<file path="src/rtl/lin_interpolator.sv">
// ---------------------------------------------------------------------------
// lin_interpolator
//   Linear-interpolating upsampler feeding the DeltaSigma modulator. Accepts
//   low-rate signed samples over valid/ready and emits R = 2**LOG2R linearly
//   interpolated samples per input, one per clk.
//
// Parameters
//   DATA_W  sample width (two's complement), input and output
//   LOG2R   log2 of the interpolation ratio R (legal 1..6)
//   CNT_W   width of the saturating underrun counter
//
// Ports
//   clk           single clock, rising edge
//   reset         synchronous, active-high; clears all state
//   in_data       signed input sample
//   in_valid      in_data valid
//   in_ready      registered; transfer = in_valid & in_ready
//   out_data      signed interpolated sample (to DeltaSigma data_in)
//   out_valid     high every cycle once running; only reset drops it
//   underrun_cnt  saturating count of periods with no new sample available
//
// Configuration
//   INTERP_ROUND_EN  defined: output rounds half up; undefined: output
//                    truncates toward -inf.
// ---------------------------------------------------------------------------
module lin_interpolator #(
    parameter int DATA_W = 14,
    parameter int LOG2R  = 2,
    parameter int CNT_W  = 8
) (
    input  logic                     clk,
    input  logic                     reset,
    input  logic signed [DATA_W-1:0] in_data,
    input  logic                     in_valid,
    output logic                     in_ready,
    output logic signed [DATA_W-1:0] out_data,
    output logic                     out_valid,
    output logic [CNT_W-1:0]         underrun_cnt
);

    localparam int ACC_W  = DATA_W + LOG2R + 1;
    localparam int DIFF_W = DATA_W + 1;
    localparam logic [LOG2R-1:0] PH_LAST = {LOG2R{1'b1}};
    localparam logic [CNT_W-1:0] CNT_MAX = {CNT_W{1'b1}};

    typedef enum logic [1:0] {
        ST_IDLE  = 2'd0,
        ST_PRIME = 2'd1,
        ST_RUN   = 2'd2
    } state_t;

    state_t                    state_r, state_s;
    logic signed [DATA_W-1:0]  buf_r, buf_s;
    logic                      buf_full_r, buf_full_s;
    logic                      in_ready_r;
    logic signed [DATA_W-1:0]  prev_r, prev_s;
    logic signed [DATA_W-1:0]  curr_r, curr_s;
    logic signed [DIFF_W-1:0]  diff_r, diff_s;
    logic signed [ACC_W-1:0]   acc_r, acc_s;
    logic [LOG2R-1:0]          phase_r, phase_s;
    logic signed [DATA_W-1:0]  out_data_r, out_data_s;
    logic                      out_valid_r, out_valid_s;
    logic [CNT_W-1:0]          cnt_r, cnt_s;

    logic                      transfer_s;
    logic                      consume_s;
    logic                      do_load_s;
    logic                      underrun_s;
    logic signed [ACC_W-1:0]   curr_scaled_s;
    logic signed [ACC_W-1:0]   acc_step_s;
    logic signed [ACC_W-1:0]   acc_out_s;
    logic signed [DATA_W-1:0]  interp_s;

    assign transfer_s    = in_valid & in_ready_r;
    // curr << LOG2R, sign-extended to the accumulator width
    assign curr_scaled_s = {curr_r[DATA_W-1], curr_r, {LOG2R{1'b0}}};
    assign acc_step_s    = acc_r + {{LOG2R{diff_r[DIFF_W-1]}}, diff_r};

`ifdef INTERP_ROUND_EN
    localparam logic signed [ACC_W-1:0] HALF_LSB = ACC_W'(1) <<< (LOG2R - 1);
    // Half an output LSB added before the shift gives round-half-up
    assign acc_out_s = acc_r + HALF_LSB;
`else
    assign acc_out_s = acc_r;
`endif

    // acc stays between prev<<LOG2R and curr<<LOG2R, so dropping the top bits is lossless
    assign interp_s = DATA_W'(acc_out_s >>> LOG2R);

    // Buffer occupancy: a transfer can only happen while empty, a consume only while full
    assign buf_full_s = transfer_s ? 1'b1 : (consume_s ? 1'b0 : buf_full_r);
    assign buf_s      = transfer_s ? in_data : buf_r;

    // Next-state and datapath update for the interpolation FSM
    always_comb begin
        state_s     = state_r;
        prev_s      = prev_r;
        curr_s      = curr_r;
        diff_s      = diff_r;
        acc_s       = acc_r;
        phase_s     = phase_r;
        out_data_s  = out_data_r;
        out_valid_s = out_valid_r;
        cnt_s       = cnt_r;
        consume_s   = 1'b0;
        do_load_s   = 1'b0;
        underrun_s  = 1'b0;

        case (state_r)
            ST_IDLE: begin
                if (buf_full_r) begin
                    curr_s    = buf_r;
                    consume_s = 1'b1;
                    state_s   = ST_PRIME;
                end else begin
                    state_s   = ST_IDLE;
                end
            end
            ST_PRIME: begin
                if (buf_full_r) begin
                    do_load_s = 1'b1;
                    state_s   = ST_RUN;
                end else begin
                    state_s   = ST_PRIME;
                end
            end
            ST_RUN: begin
                out_data_s  = interp_s;
                out_valid_s = 1'b1;
                acc_s       = acc_step_s;
                phase_s     = phase_r + LOG2R'(1);
                if (phase_r == PH_LAST) begin
                    if (buf_full_r) begin
                        do_load_s  = 1'b1;
                    end else begin
                        underrun_s = 1'b1;
                    end
                end else begin
                    do_load_s  = 1'b0;
                end
            end
            default: begin
                state_s = ST_IDLE;
            end
        endcase

        // Segment boundary: start a new ramp, or hold curr when no sample is waiting
        case ({do_load_s, underrun_s})
            2'b10: begin
                prev_s    = curr_r;
                curr_s    = buf_r;
                diff_s    = {buf_r[DATA_W-1], buf_r} - {curr_r[DATA_W-1], curr_r};
                acc_s     = curr_scaled_s;
                phase_s   = {LOG2R{1'b0}};
                consume_s = 1'b1;
            end
            2'b01: begin
                prev_s  = curr_r;
                acc_s   = curr_scaled_s;
                diff_s  = {DIFF_W{1'b0}};
                phase_s = {LOG2R{1'b0}};
                if (cnt_r != CNT_MAX) begin
                    cnt_s = cnt_r + CNT_W'(1);
                end else begin
                    cnt_s = cnt_r;
                end
            end
            default: begin
            end
        endcase
    end

    // State and datapath registers with synchronous reset
    always_ff @(posedge clk) begin
        if (reset) begin
            state_r     <= ST_IDLE;
            buf_r       <= {DATA_W{1'b0}};
            buf_full_r  <= 1'b0;
            in_ready_r  <= 1'b1;
            prev_r      <= {DATA_W{1'b0}};
            curr_r      <= {DATA_W{1'b0}};
            diff_r      <= {DIFF_W{1'b0}};
            acc_r       <= {ACC_W{1'b0}};
            phase_r     <= {LOG2R{1'b0}};
            out_data_r  <= {DATA_W{1'b0}};
            out_valid_r <= 1'b0;
            cnt_r       <= {CNT_W{1'b0}};
        end else begin
            state_r     <= state_s;
            buf_r       <= buf_s;
            buf_full_r  <= buf_full_s;
            in_ready_r  <= ~buf_full_s;
            prev_r      <= prev_s;
            curr_r      <= curr_s;
            diff_r      <= diff_s;
            acc_r       <= acc_s;
            phase_r     <= phase_s;
            out_data_r  <= out_data_s;
            out_valid_r <= out_valid_s;
            cnt_r       <= cnt_s;
        end
    end

    assign in_ready     = in_ready_r;
    assign out_data     = out_data_r;
    assign out_valid    = out_valid_r;
    assign underrun_cnt = cnt_r;

endmodule

</file>
<file path="config.mk">
export PLATFORM = ihp-sg13g2
export DESIGN_NAME = lin_interpolator
export DESIGN_NICKNAME = d
export VERILOG_FILES = /design/src/rtl/lin_interpolator.sv
export SDC_FILE = /design/constraint.sdc
export NUM_CORES = 1
export LEC_CHECK = 0
export BUFFER_PORTS_ARGS = -buffer_cell sg13g2_buf_4
export CORE_ASPECT_RATIO = 1.75
export CORE_MARGIN = 35
export CORE_UTILIZATION = 55
export DETAILED_ROUTE_END_ITERATION = 8
export GPL_TIMING_DRIVEN = 0
export PLACE_DENSITY = 0.88
export SLEW_MARGIN = 20
export SYNTH_ARGS = -nofsm -noshare
export SYNTH_HDL_FRONTEND = slang
export SYNTH_SLANG_ARGS = --single-unit
</file>
<file path="constraint.sdc">
create_clock -name clk -period 1.52 [get_ports clk]
set_input_delay 0.152 -clock clk [delete_from_list [all_inputs] [get_ports clk]]
set_output_delay 0.152 -clock clk [all_outputs]
set_load 0.01 [all_outputs]
</file>
==> impl_results.md, run 1 <==
* Result of the run: finished, violations left
* Violations in the final reports: fanout limit, setup timing
* GRT Residual Overflow at 0
* Startpoint class of the critical path: register
* # IOs at 41
* Synth unique cells at 34
* Most crowded layer after global routing: Metal2
* Max rail drop VDD at 11.7 mV
* Hold Path Class: primary input to register
* Slew at the pin closest to its max-slew limit at 275 ps
* Avg Inst Size Synth at 14.8 um2
* Post-Synthesis Cells at 639
* Leakage dissipation at 356 nW
* Metal4 WL at 3.02 mm
* Start point of the worst min-delay path: in_data[13]
* Clock tree from TritonCTS: built
* Starting density of the core at 56.1%
* Largest area contributor in the synthesized netlist: sg13g2_dfrbpq_1
* Vias in the first global route at 4,911
* Final setup viols at 19
* Final wirelength at 22.3 mm
* Die X-Extent at 169 um
* Clock tree root driver cell: sg13g2_buf_8
* Average detailed-routed wire length per instance at 24.7 um
* Clk_skew at 16.8 ps
* Number of pins with negative max-slew slack in the final report at 0
* All-layer global routing usage at 7.19%
* First drt pass iteration count at 4
* Port Buffer Count at 39
* Wire length of the first global-routing pass at 33.0 mm
* Final layout net count at 916
* Fraction of final layout cells sized beyond drive strength 1 at 15.0%
* Max-fanout violation count at 1
* Global-route track usage on Metal3 at 8.35%
* Number of nets still failing antenna checks after routing at 0
* Chip Height at 243 um
* Most numerous cell types in the synthesized netlist: 136 x sg13g2_nand2_1, 88 x sg13g2_dfrbpq_1, 70 x sg13g2_a21oi_1
* Min Tclk post-route at 1830 ps
* Number of synthesis warnings at 1
* Relative slew slack at 89.0%
* Max Freq at 548 MHz
* Worst Slack Setup Final at -305 ps
* Die area at 41,100 um2
* Total clock sinks at 88
* Setup repair after global routing missed its margin: yes
* Leading cell type by number of instances after synthesis: sg13g2_nand2_1
* H-tree depth reported by CTS at 4
* Maximum single-stage delay on the critical path at 200 ps
* Flops & latches, synth at 88
* DRT Metal2 WL at 11.9 mm
* Launch point of the worst reg-to-reg path: curr_r[1]
* Crit path kind: register to register
* Routed vias/inst at 6.04
* Metal2 track demand over resource at 20.9%
* Critical-path maximum fanout at 4
* Residual DRC at 0
* Tapcell count at 0
* Maximum buffer depth of the clock tree at 2
* Number of antenna violations at the first check in global routing at 0
* Arrival time at the worst endpoint at 2000 ps
* Critical path's top delay family: buffers and inverters
* Final clock period utilization by the worst path at 120%
* Area share of the largest cell type after synthesis at 45.7%
* Core Util, Final at 75.1%
* Gp weighted congestion at 0.490
* Placeable Area at 16,800 um2
* Number of rows created at floorplan at 45
* Synthesized cell area at 9430 um2
* Number of CTS-inserted buffers at 17
* Critical path startpoint: curr_r[1]
* Crit-path cells: nand2b_1 > a221oi_1 > buf_2 > o21ai_1 > buf_1 > nand2_2 > buf_1 > buf_1 > buf_1 > buf_1 > buf_1 > buf_2 > nand2_1 > a21oi_1 > xnor2_1 > o21ai_1
* Max-cap viol count at 0
* Sum of Metal3 wire segment lengths after detailed routing at 7.38 mm
* N_diodes at 0
* Endpoint class of the critical path: register
* Seq/Total Area, Yosys at 45.7%
* CP Data Required Time at 1690 ps
* Number of design-rule violations left by the first detailed-router iteration at 376
* Ratio of total power to cell area at 473 nW/um2
* Estimated wirelength of the detail-placed design at 16.1 mm
* Commonest register cell after synthesis: sg13g2_dfrbpq_1
* Maximum number of pins on one net before global-route repair at 17
* Clock transition at the register clock pins on the worst setup and hold paths after CTS at 30 ps
* Clock network latency to the later pin of the worst-skew pair at 310 ps
* Metal4 routing resource usage after global routing at 1.04%
* Cell types with the largest area share after synthesis: sg13g2_dfrbpq_1 46%, sg13g2_nand2_1 10%, sg13g2_a21oi_1 6.7%
* Worst hold slack after final layout at 26.8 ps
* Routed vias at 5,465
* Crit-path slowest cell: sg13g2_dfrbpq_2
* Area growth, synth to finish at 33.9%
* Buf/Inv on CP at 8
* Top cell by count, worst path: sg13g2_buf_1
* Fin. Hold Viols at 0
state kept, by name (all words and copies together) (netlist names):
name and flops:
state_r 2, in_ready 1, out_data 14, out_valid 1, buf_full_r 1, phase_r 2
diff_r 15, acc_out_s 16, underrun_cnt 8, buf_r 14, curr_r 14
where the power goes:
group | internal, mW | switching (mW) | total (mW)
combinational | 0.187 | 0.246 | 0.433
clock | 1.59 | 0.732 | 2.32
sequential | 3.19 | 0.0266 | 3.22
worst register-to-register path: stages (launching register included):
cell             delay (ps)
sg13g2_dfrbpq_2         200
sg13g2_nand2b_1         120
sg13g2_a221oi_1         190
sg13g2_buf_2            150
sg13g2_o21ai_1          100
sg13g2_buf_1            100
sg13g2_nand2_2           50
sg13g2_buf_1             80
sg13g2_buf_1             70
sg13g2_buf_1             70
sg13g2_buf_1             80
sg13g2_buf_1             80
sg13g2_buf_2             90
sg13g2_nand2_1           60
sg13g2_a21oi_1          100
sg13g2_xnor2_1           80
sg13g2_o21ai_1          100
cell type report:
class	count	area (um2)
clock buffers	17	749
repair buffers	164	1660
plain buffers	39	412
multi-input cells	482	4680
fillers	702	4190
clock inverters	8	43.5
inverters	19	105
tie cells	88	639
flip-flops and latches	88	4340
through the flow:
step | worst slack, ps | total power [mW] | instance area (um2) | cells | TNS, ps
floorplan | -17.0 | 3.46 | 10100 | 726 | -17.0
global placement | -362 | 3.54 | 10700 | 765 | -3400
detailed placement | -513 | 3.58 | 10900 | 793 | -8340
CTS | -160 | 5.94 | 12200 | 875 | -1450
global route | -440 | 6.13 | 12600 | 905 | -5080
finish | -305 | 5.97 | 12600 | 905 | -3350
final timing paths:
| kind | endpoint | slack (ps) | depth (start not counted) |
|---|---|---|---|
| setup reg to reg | diff_r[5] | -310 | 16 |
| setup / recovery | diff_r[5] | -310 | 16 |
| hold / removal | buf_r[13] | 30 | 3 |
| hold reg to reg | phase_r[1] | 290 | 2 |
cells in the final DEF (no fill, tap or decap), types with 3 or more instances in the layout:
master,Yosys,routed
sg13g2_and2_1,14,12
sg13g2_nor2_1,28,24
sg13g2_xnor2_1,36,36
sg13g2_nor2_2,0,4
sg13g2_dfrbpq_1,88,70
sg13g2_buf_4,3,43
sg13g2_buf_16,0,16
sg13g2_or2_1,12,12
sg13g2_tiehi,1,88
sg13g2_nand2_1,136,135
sg13g2_xor2_1,14,14
sg13g2_nor3_1,27,21
sg13g2_buf_8,4,12
sg13g2_o21ai_1,44,44
sg13g2_buf_2,6,19
sg13g2_nand4_1,4,4
sg13g2_or3_1,4,4
sg13g2_a21o_1,9,8
sg13g2_inv_1,18,26
sg13g2_buf_1,36,122
sg13g2_dlygate4sd3_1,0,8
sg13g2_nor2b_1,20,19
sg13g2_and3_1,3,3
sg13g2_a21oi_2,2,9
sg13g2_a22oi_1,16,16
sg13g2_nor3_2,0,6
sg13g2_a221oi_1,9,9
sg13g2_nand3_1,11,11
sg13g2_dfrbpq_2,0,18
sg13g2_a21oi_1,70,63
sg13g2_nand2b_1,13,13
cell families after synthesis:
group	after synthesis	share of synthesized area (%)
AO/OA/AOI/OAI	150	15.7
XOR/XNOR	50	7.69
buffers and inverters	68	5.92
flip-flops	88	45.7
multiplexers	1	0.192
other	1	0.0769
AND/OR/NAND/NOR	281	24.7
metal layers:
layer / up-vias / share of wire, %
Metal4: 2 / 14
Metal2: 2438 / 53
Metal3: 377 / 33
Metal1: 2648 / -
Metal5: - / 0.018
what timing repair did:
action / 4_1_cts / 5_1_grt
gates resized for setup: 35 / 31
hold buffers: 0 / 8
setup buffers: 67 / 49
hold endpoints to repair: 0 / 8
setup endpoints to repair: 30 / 30
pin swaps: 38 / 41
(Power assumes the default switching activity.)
==> run 2, diff against run 1 <==
--- a/config.mk
+++ b/config.mk
@@ -6,9 +6,10 @@
 export NUM_CORES = 1
 export LEC_CHECK = 0
 export BUFFER_PORTS_ARGS = -buffer_cell sg13g2_buf_4
-export CORE_ASPECT_RATIO = 1.75
+export CORE_ASPECT_RATIO = 0.75
 export CORE_MARGIN = 35
 export CORE_UTILIZATION = 55
+export CTS_CLUSTER_SIZE = 7
 export DETAILED_ROUTE_END_ITERATION = 8
 export GPL_TIMING_DRIVEN = 0
 export PLACE_DENSITY = 0.88
==> run 2 against run 1 <==
The flow still finishes with violations (fanout limit, setup timing). Worst hold slack lost 0.70 ps. Register-to-register slack gained 70 ps. Combinational power shrank 8.8%. Cell count shrank 5.0%. Critical endpoint is now acc_out_s[15]. Clock-buffer cell count is the same. Sequential power is essentially flat. Largest cell class unchanged.
==> impl_results.md, run 2 (synthesis results as in run 1) <==
* Result of the run: finished, violations left
* Violations in the final reports: fanout limit, setup timing
* Estimated wirelength of the detail-placed design at 15.9 mm (-1.2%)
* Chip Height at 183 um (-25%)
* Startpoint class of the critical path: register
* Switching Share at 16.9% (+0.068 points)
* Max rail drop VDD at 7.58 mV (-35%)
* CP Data Required Time at 1700 ps (about the same)
* Highest-count cells in the layout ignoring fill and taps: 133 x sg13g2_nand2_1, 88 x sg13g2_tiehi, 85 x sg13g2_buf_1, 74 x sg13g2_dfrbpq_1, 62 x sg13g2_a21oi_1
* Wire length of the first global-routing pass at 32.8 mm (-0.63%)
* Endpoint class of the critical path: register
* Slew at the pin closest to its max-slew limit at 309 ps (+33.3 ps)
* Clk pwr share at 39.2% (+0.3 points)
* Switching component of the power at 1.00 mW (-0.14%)
* Number of nets still failing antenna checks after routing at 0 (unchanged)
* Setup repair after global routing missed its margin: yes
* Number of design-rule violations left by the first detailed-router iteration at 429 (+14%)
* Max Freq at 569 MHz (+3.8%)
* Proportion of power drawn by flip-flops and latches at 54.1% (+0.3 points)
* Tapcell count at 0 (unchanged)
* Final setup viols at 15 (-4)
* Sequential Area at 4340 um2 (-0.17%)
* Critical path startpoint: acc_out_s[8]
* Clock tree root driver cell: sg13g2_buf_8
* Leakage dissipation at 357 nW (+0.27%)
* Clock tree from TritonCTS: built
* Clk_skew at 13.0 ps (-3.79 ps)
* Residual DRC at 0 (unchanged)
* Total area of multi-input combinational cells at 4660 um2 (-0.31%)
* Routed vias at 5,110 (-6.5%)
* Arrival time at the worst endpoint at 1930 ps (-70 ps)
* Total cell area at the placement stage at 10,900 um2 (unchanged)
* Area growth, synth to finish at 28.9%
* Starting density of the core at 57.1% (+1.0 points)
* Endpoint of the worst hold path: buf_r[6]
* All-layer global routing usage at 6.94% (-0.25 points)
* Port Buffer Count at 39 (unchanged)
* Clock network latency to the later pin of the worst-skew pair at 300 ps (about the same)
* Worst hold slack after final layout at 26.1 ps (-0.698 ps)
* FF-to-FF path depth at 11 (-5)
* Vias in the first global route at 4,829 (-1.7%)
* Relative slew slack at 87.7% (-1.3 points)
* Gp weighted congestion at 0.481 (-1.8%)
* Final layout net count at 871 (-4.9%)
* Routed vias/inst at 5.94 (-1.6%)
* Metal4 WL at 1.47 mm (-51%)
* Fin. Hold Viols at 0 (unchanged)
* Comb pwr share at 6.7% (-0.6 points)
* Min Tclk post-route at 1760 ps (-66.6 ps)
* Placeable Area at 16,500 um2 (-1.8%)
* Reg2reg end: acc_out_s[15]
* H-tree depth reported by CTS at 4 (unchanged)
* # IOs at 41 (unchanged)
* Max FFs per register at 16 (unchanged)
* First drt pass iteration count at 4 (unchanged)
* Launch point of the worst reg-to-reg path: acc_out_s[8]
* Final wirelength at 21.4 mm (-4.3%)
* N_diodes at 0 (unchanged)
* Number of CTS-inserted buffers at 17 (unchanged)
* Max-fanout violation count at 1 (unchanged)
* Number of filler instances in the final layout at 720 (+2.6%)
* WHS Path Cells at 3 (unchanged)
* Hold Path Class: primary input to register
* Crit path kind: register to register
* Die area at 40,600 um2 (-1.3%)
* Internal at 4.94 mW (-0.62%)
* Hold-fix buffers at CTS at 0 (unchanged)
* Sum of Metal3 wire segment lengths after detailed routing at 8.87 mm (+20%)
* Total clock sinks at 88 (unchanged)
* GRT Residual Overflow at 0 (unchanged)
* Fraction of final layout cells sized beyond drive strength 1 at 15.2% (+0.20 points)
* Final clock period utilization by the worst path at 116% (-4.4 points)
* Number of pins with negative max-slew slack in the final report at 0 (unchanged)
* Clock transition at the register clock pins on the worst setup and hold paths after CTS at 30 ps (about the same)
* Most frequent standard cell in the layout excluding fill and tap cells: sg13g2_nand2_1
* Average detailed-routed wire length per instance at 24.9 um (+0.76%)
* Worst Slack Setup Final at -239 ps (+66.6 ps)
* Start point of the worst min-delay path: in_data[6]
* Maximum buffer depth of the clock tree at 2 (unchanged)
* Number of antenna violations at the first check in global routing at 0 (unchanged)
* DRT Metal2 WL at 11.0 mm (-7.4%)
* Cell area after layout at 12,200 um2 (-3.7%)
* Number of rows created at floorplan at 29 (-36%)
* Ratio of total power to cell area at 488 nW/um2 (+3.3%)
* Maximum number of pins on one net before global-route repair at 17 (unchanged)
* Critical-path maximum fanout at 6 (+2)
* Setup slack of the most critical reg-to-reg path at -240 ps (+70 ps)
* Die X-Extent at 221 um (+31%)
* Max-cap viol count at 0 (unchanged)
[run 2: timing repair]
action,in CTS,in global routing
resized for setup,26,29
setup endpoints to repair,32,34
pin swaps,36,26
setup buffers,61,17
cloned,0,0
[run 2: metal layers]
layer	part of all wire (%)	vias to the layer above	track usage, %
Metal1	-	2560	-
Metal2	52	2276	17.6
Metal3	41	274	10.8
Metal4	6.9	0	0.0319
Metal5	0	-	0
[run 2: power by group through the flow]
stage	Combinational, mW	Clock, mW	Sequential [mW]
after global placement	0.303	0	3.24
final	0.395	2.33	3.22
after global routing	0.431	2.44	3.22
after floorplan	0.233	0	3.23
after CTS	0.371	2.35	3.21
after detailed placement	0.336	0	3.24
[run 2: per-stage QoR]
stage               setup WS [ps]  util [%]  total power, mW  instances  setup TNS [ps]
CTS                          -181      72.6             5.94        851           -1470
finish                       -239      73.6             5.94        860           -2200
floorplan                   -17.0         -             3.46        726           -17.0
global route                 -362      73.6             6.09        860           -4020
detailed placement           -529      65.8             3.58        793           -8760
global placement             -409      64.6             3.54        765           -3500
[run 2: worst max-delay path, cell delays in order, from the launching register on]
cell	delay (ps)
sg13g2_dfrbpq_1	170
sg13g2_buf_2	100
sg13g2_and2_1	110
sg13g2_o21ai_1	190
sg13g2_a221oi_1	80
sg13g2_o21ai_1	80
sg13g2_and4_1	220
sg13g2_a221oi_1	50
sg13g2_or4_1	250
sg13g2_mux2_1	170
sg13g2_nand4_1	120
sg13g2_nand3_1	90
[run 2: worst max path at each step]
stage                          endpoint  slack, ps  depth (start not counted)
final                     acc_out_s[15]       -240                         11
after CTS                    diff_r[13]       -180                         13
after global routing         diff_r[13]       -360                         13
after detailed placement     diff_r[13]       -530                         10
after global placement       diff_r[13]       -410                         10
after floorplan              diff_r[13]        -20                         10
[run 2: cell type report]
| cell class | count | share of cell area [%] |
|---|---|---|
| multi-input combinational | 482 | 38.3 |
| sequential | 88 | 35.7 |
| timing repair buffer | 115 | 9.82 |
| clock buffer | 17 | 6.16 |
| tie | 88 | 5.25 |
| buffer | 43 | 3.58 |
| inverter | 19 | 0.865 |
| clock inverter | 8 | 0.358 |
==> run 3, diff against run 2 <==
--- a/config.mk
+++ b/config.mk
@@ -9,10 +9,10 @@
 export CORE_ASPECT_RATIO = 0.75
 export CORE_MARGIN = 35
 export CORE_UTILIZATION = 55
-export CTS_CLUSTER_SIZE = 7
 export DETAILED_ROUTE_END_ITERATION = 8
 export GPL_TIMING_DRIVEN = 0
 export PLACE_DENSITY = 0.88
+export SKIP_CTS_REPAIR_TIMING = 1
 export SLEW_MARGIN = 20
 export SYNTH_ARGS = -nofsm -noshare
 export SYNTH_HDL_FRONTEND = slang
==> run 3 against run 2 <==
The run still ends with fanout limit, setup timing unresolved. Sequential share of layout area grew 0.21 points. Utilization shrank 0.56 points. Register-to-register slack lost 60 ps. Power about the same. Critical path depth is 2 higher. Cell count down 0.93%. First-iteration DRC count down 8.6%. Largest cell class unchanged.
==> impl_results.md, run 3 (synthesis results as in run 1) <==
* Max Freq at 551 MHz (-3.2%)
* Min Tclk post-route at 1820 ps (+57.2 ps)
* First drt pass iteration count at 4 (unchanged)
* Gp weighted congestion at 0.481 (unchanged)
* Setup repair after global routing missed its margin: yes
* Final setup viols at 17 (+2)
* WHS Path Cells at 3 (unchanged)
* Highest-count cells in the layout ignoring fill and taps: 133 x sg13g2_nand2_1, 88 x sg13g2_tiehi, 81 x sg13g2_buf_1, 78 x sg13g2_dfrbpq_1, 63 x sg13g2_a21oi_1
* Average detailed-routed wire length per instance at 25.1 um (+0.96%)
* Worst Slack Setup Final at -296 ps (-57.2 ps)
* Leakage dissipation at 358 nW (+0.20%)
* Number of rows created at floorplan at 29 (unchanged)
* Crit path kind: register to register
* Number of design-rule violations left by the first detailed-router iteration at 392 (-8.6%)
* Start point of the worst min-delay path: in_data[6]
* Number of pins with negative max-slew slack in the final report at 0 (unchanged)
* Die X-Extent at 221 um (unchanged)
* N_diodes at 0 (unchanged)
* Port Buffer Count at 39 (unchanged)
* Most frequent standard cell in the layout excluding fill and tap cells: sg13g2_nand2_1
* Arrival time at the worst endpoint at 1980 ps (+50 ps)
* Final clock period utilization by the worst path at 119% (+3.8 points)
* Startpoint class of the critical path: register
* Total cell area at the placement stage at 10,900 um2 (unchanged)
* Result of the run: finished, violations left
* Endpoint class of the critical path: register
* Critical path startpoint: curr_r[1]
* Number of filler instances in the final layout at 742 (+3.1%)
* Setup TNS after final layout at -2860 ps (-660 ps)
* Clock network latency to the later pin of the worst-skew pair at 300 ps (about the same)
* Fraction of final layout cells sized beyond drive strength 1 at 14.4% (-0.80 points)
* Slew at the pin closest to its max-slew limit at 315 ps (+6.79 ps)
* Vias in the first global route at 4,679 (-3.1%)
* Total clock sinks at 88 (unchanged)
* Starting density of the core at 57.1% (unchanged)
* Clk_skew at 9.67 ps (-3.30 ps)
* Ratio of total power to cell area at 492 nW/um2 (+0.75%)
* Cell area after layout at 12,100 um2 (-0.76%)
* Area growth, synth to finish at 28.0%
* Setup slack of the most critical reg-to-reg path at -300 ps (-60 ps)
* Reg2reg end: diff_r[13]
* Chip Height at 183 um (unchanged)
* Number of antenna violations at the first check in global routing at 0 (unchanged)
* Maximum number of pins on one net before global-route repair at 17 (unchanged)
* GRT Residual Overflow at 0 (unchanged)
* H-tree depth reported by CTS at 4 (unchanged)
* Residual DRC at 0 (unchanged)
* Hold Path Class: primary input to register
* Total design power at 5.94 mW (about the same)
* Launch point of the worst reg-to-reg path: curr_r[1]
* Maximum buffer depth of the clock tree at 2 (unchanged)
* Clock tree from TritonCTS: built
* CP Data Required Time at 1680 ps (-20 ps)
* Clock tree root driver cell: sg13g2_buf_8
* Max FFs per register at 16 (unchanged)
* Estimated wirelength of the detail-placed design at 15.9 mm (unchanged)
* Endpoint of the worst hold path: buf_r[6]
* Total area of multi-input combinational cells at 4660 um2 (about the same)
* Critical-path maximum fanout at 4 (-2)
* Wire length of the first global-routing pass at 31.8 mm (-2.9%)
* Final layout net count at 863 (-0.92%)
* Routed vias at 5,050 (-1.2%)
* Number of nets still failing antenna checks after routing at 0 (unchanged)
* Fin. Hold Viols at 0 (unchanged)
* Tapcell count at 0 (unchanged)
* Routed vias/inst at 5.93 (-0.25%)
* Violations in the final reports: fanout limit, setup timing
* Die area at 40,600 um2 (unchanged)
* Max-fanout violation count at 1 (unchanged)
* Max-cap viol count at 0 (unchanged)
* Sequential Area at 4330 um2 (-0.17%)
* Relative slew slack at 87.4% (-0.27 points)
* Number of CTS-inserted buffers at 17 (unchanged)
* Final wirelength at 21.4 mm (about the same)
* Placeable Area at 16,500 um2 (unchanged)
* All-layer global routing usage at 6.75% (-0.19 points)
* FF-to-FF path depth at 13 (+2)
* # IOs at 41 (unchanged)
* Max rail drop VDD at 6.05 mV (-20%)
* Clock transition at the register clock pins on the worst setup and hold paths after CTS at 30 ps (about the same)
## run 3: cell types whose count changed in the layout (fill, tap and decap cells not counted), moves of 2 or more
cell	change
sg13g2_dfrbpq_1	+4
sg13g2_dfrbpq_2	-4
sg13g2_buf_8	-2
sg13g2_buf_1	-4
sg13g2_buf_2	-3
## run 3: worst max path at each step
stage	end	slack, ps	depth (start not counted)
2_1_floorplan	diff_r[13]	-20	10
3_3_place_gp	diff_r[13]	-410	10
3_5_place_dp	diff_r[13]	-530	10
4_1_cts	diff_r[10]	-570	12
5_1_grt	diff_r[13]	-440	13
6_report	diff_r[13]	-300	13
## run 3: layout make-up
cell class | instances | share of cell area, %
timing repair buffer | 103 | 8.91
clock buffer | 17 | 6.21
clock inverter | 8 | 0.361
buffer | 47 | 3.85
multi-input combinational | 482 | 38.6
sequential | 88 | 35.9
tie | 88 | 5.29
inverter | 19 | 0.872
## run 3: routing by layer
layer   share of wire [%]  track usage, %  wire (um)
Metal4                5.8          0.0426       1240
Metal3                 42            10.6       8890
Metal2                 53            17.0      11200
Metal5              0.023               0          5
## run 3: per-stage QoR
step | utilization, % | hold WS, ps | setup slack (ps) | std cells
3_3_place_gp | 64.6 | 277 | -409 | 765
3_5_place_dp | 65.8 | 291 | -529 | 793
4_1_cts | 70.6 | 17.6 | -570 | 818
2_1_floorplan | - | 258 | -17.0 | 726
6_report | 73.1 | 29.1 | -296 | 852
5_1_grt | 73.1 | 4.92 | -437 | 852
## run 3: worst max-delay path, cell delays in order, from the launching register on
cell,delay [ps]
sg13g2_dfrbpq_2,180
sg13g2_nand2b_1,100
sg13g2_a221oi_1,130
sg13g2_buf_2,130
sg13g2_o21ai_1,70
sg13g2_buf_2,100
sg13g2_a21oi_2,110
sg13g2_o21ai_1,120
sg13g2_a221oi_1,190
sg13g2_buf_2,150
sg13g2_nor3_2,50
sg13g2_nor4_2,150
sg13g2_xnor2_1,100
sg13g2_o21ai_1,80
## run 3: where the power goes
part           switching, mW  internal (mW)
clock                  0.738           1.59
combinational          0.237          0.159
sequential            0.0268           3.19
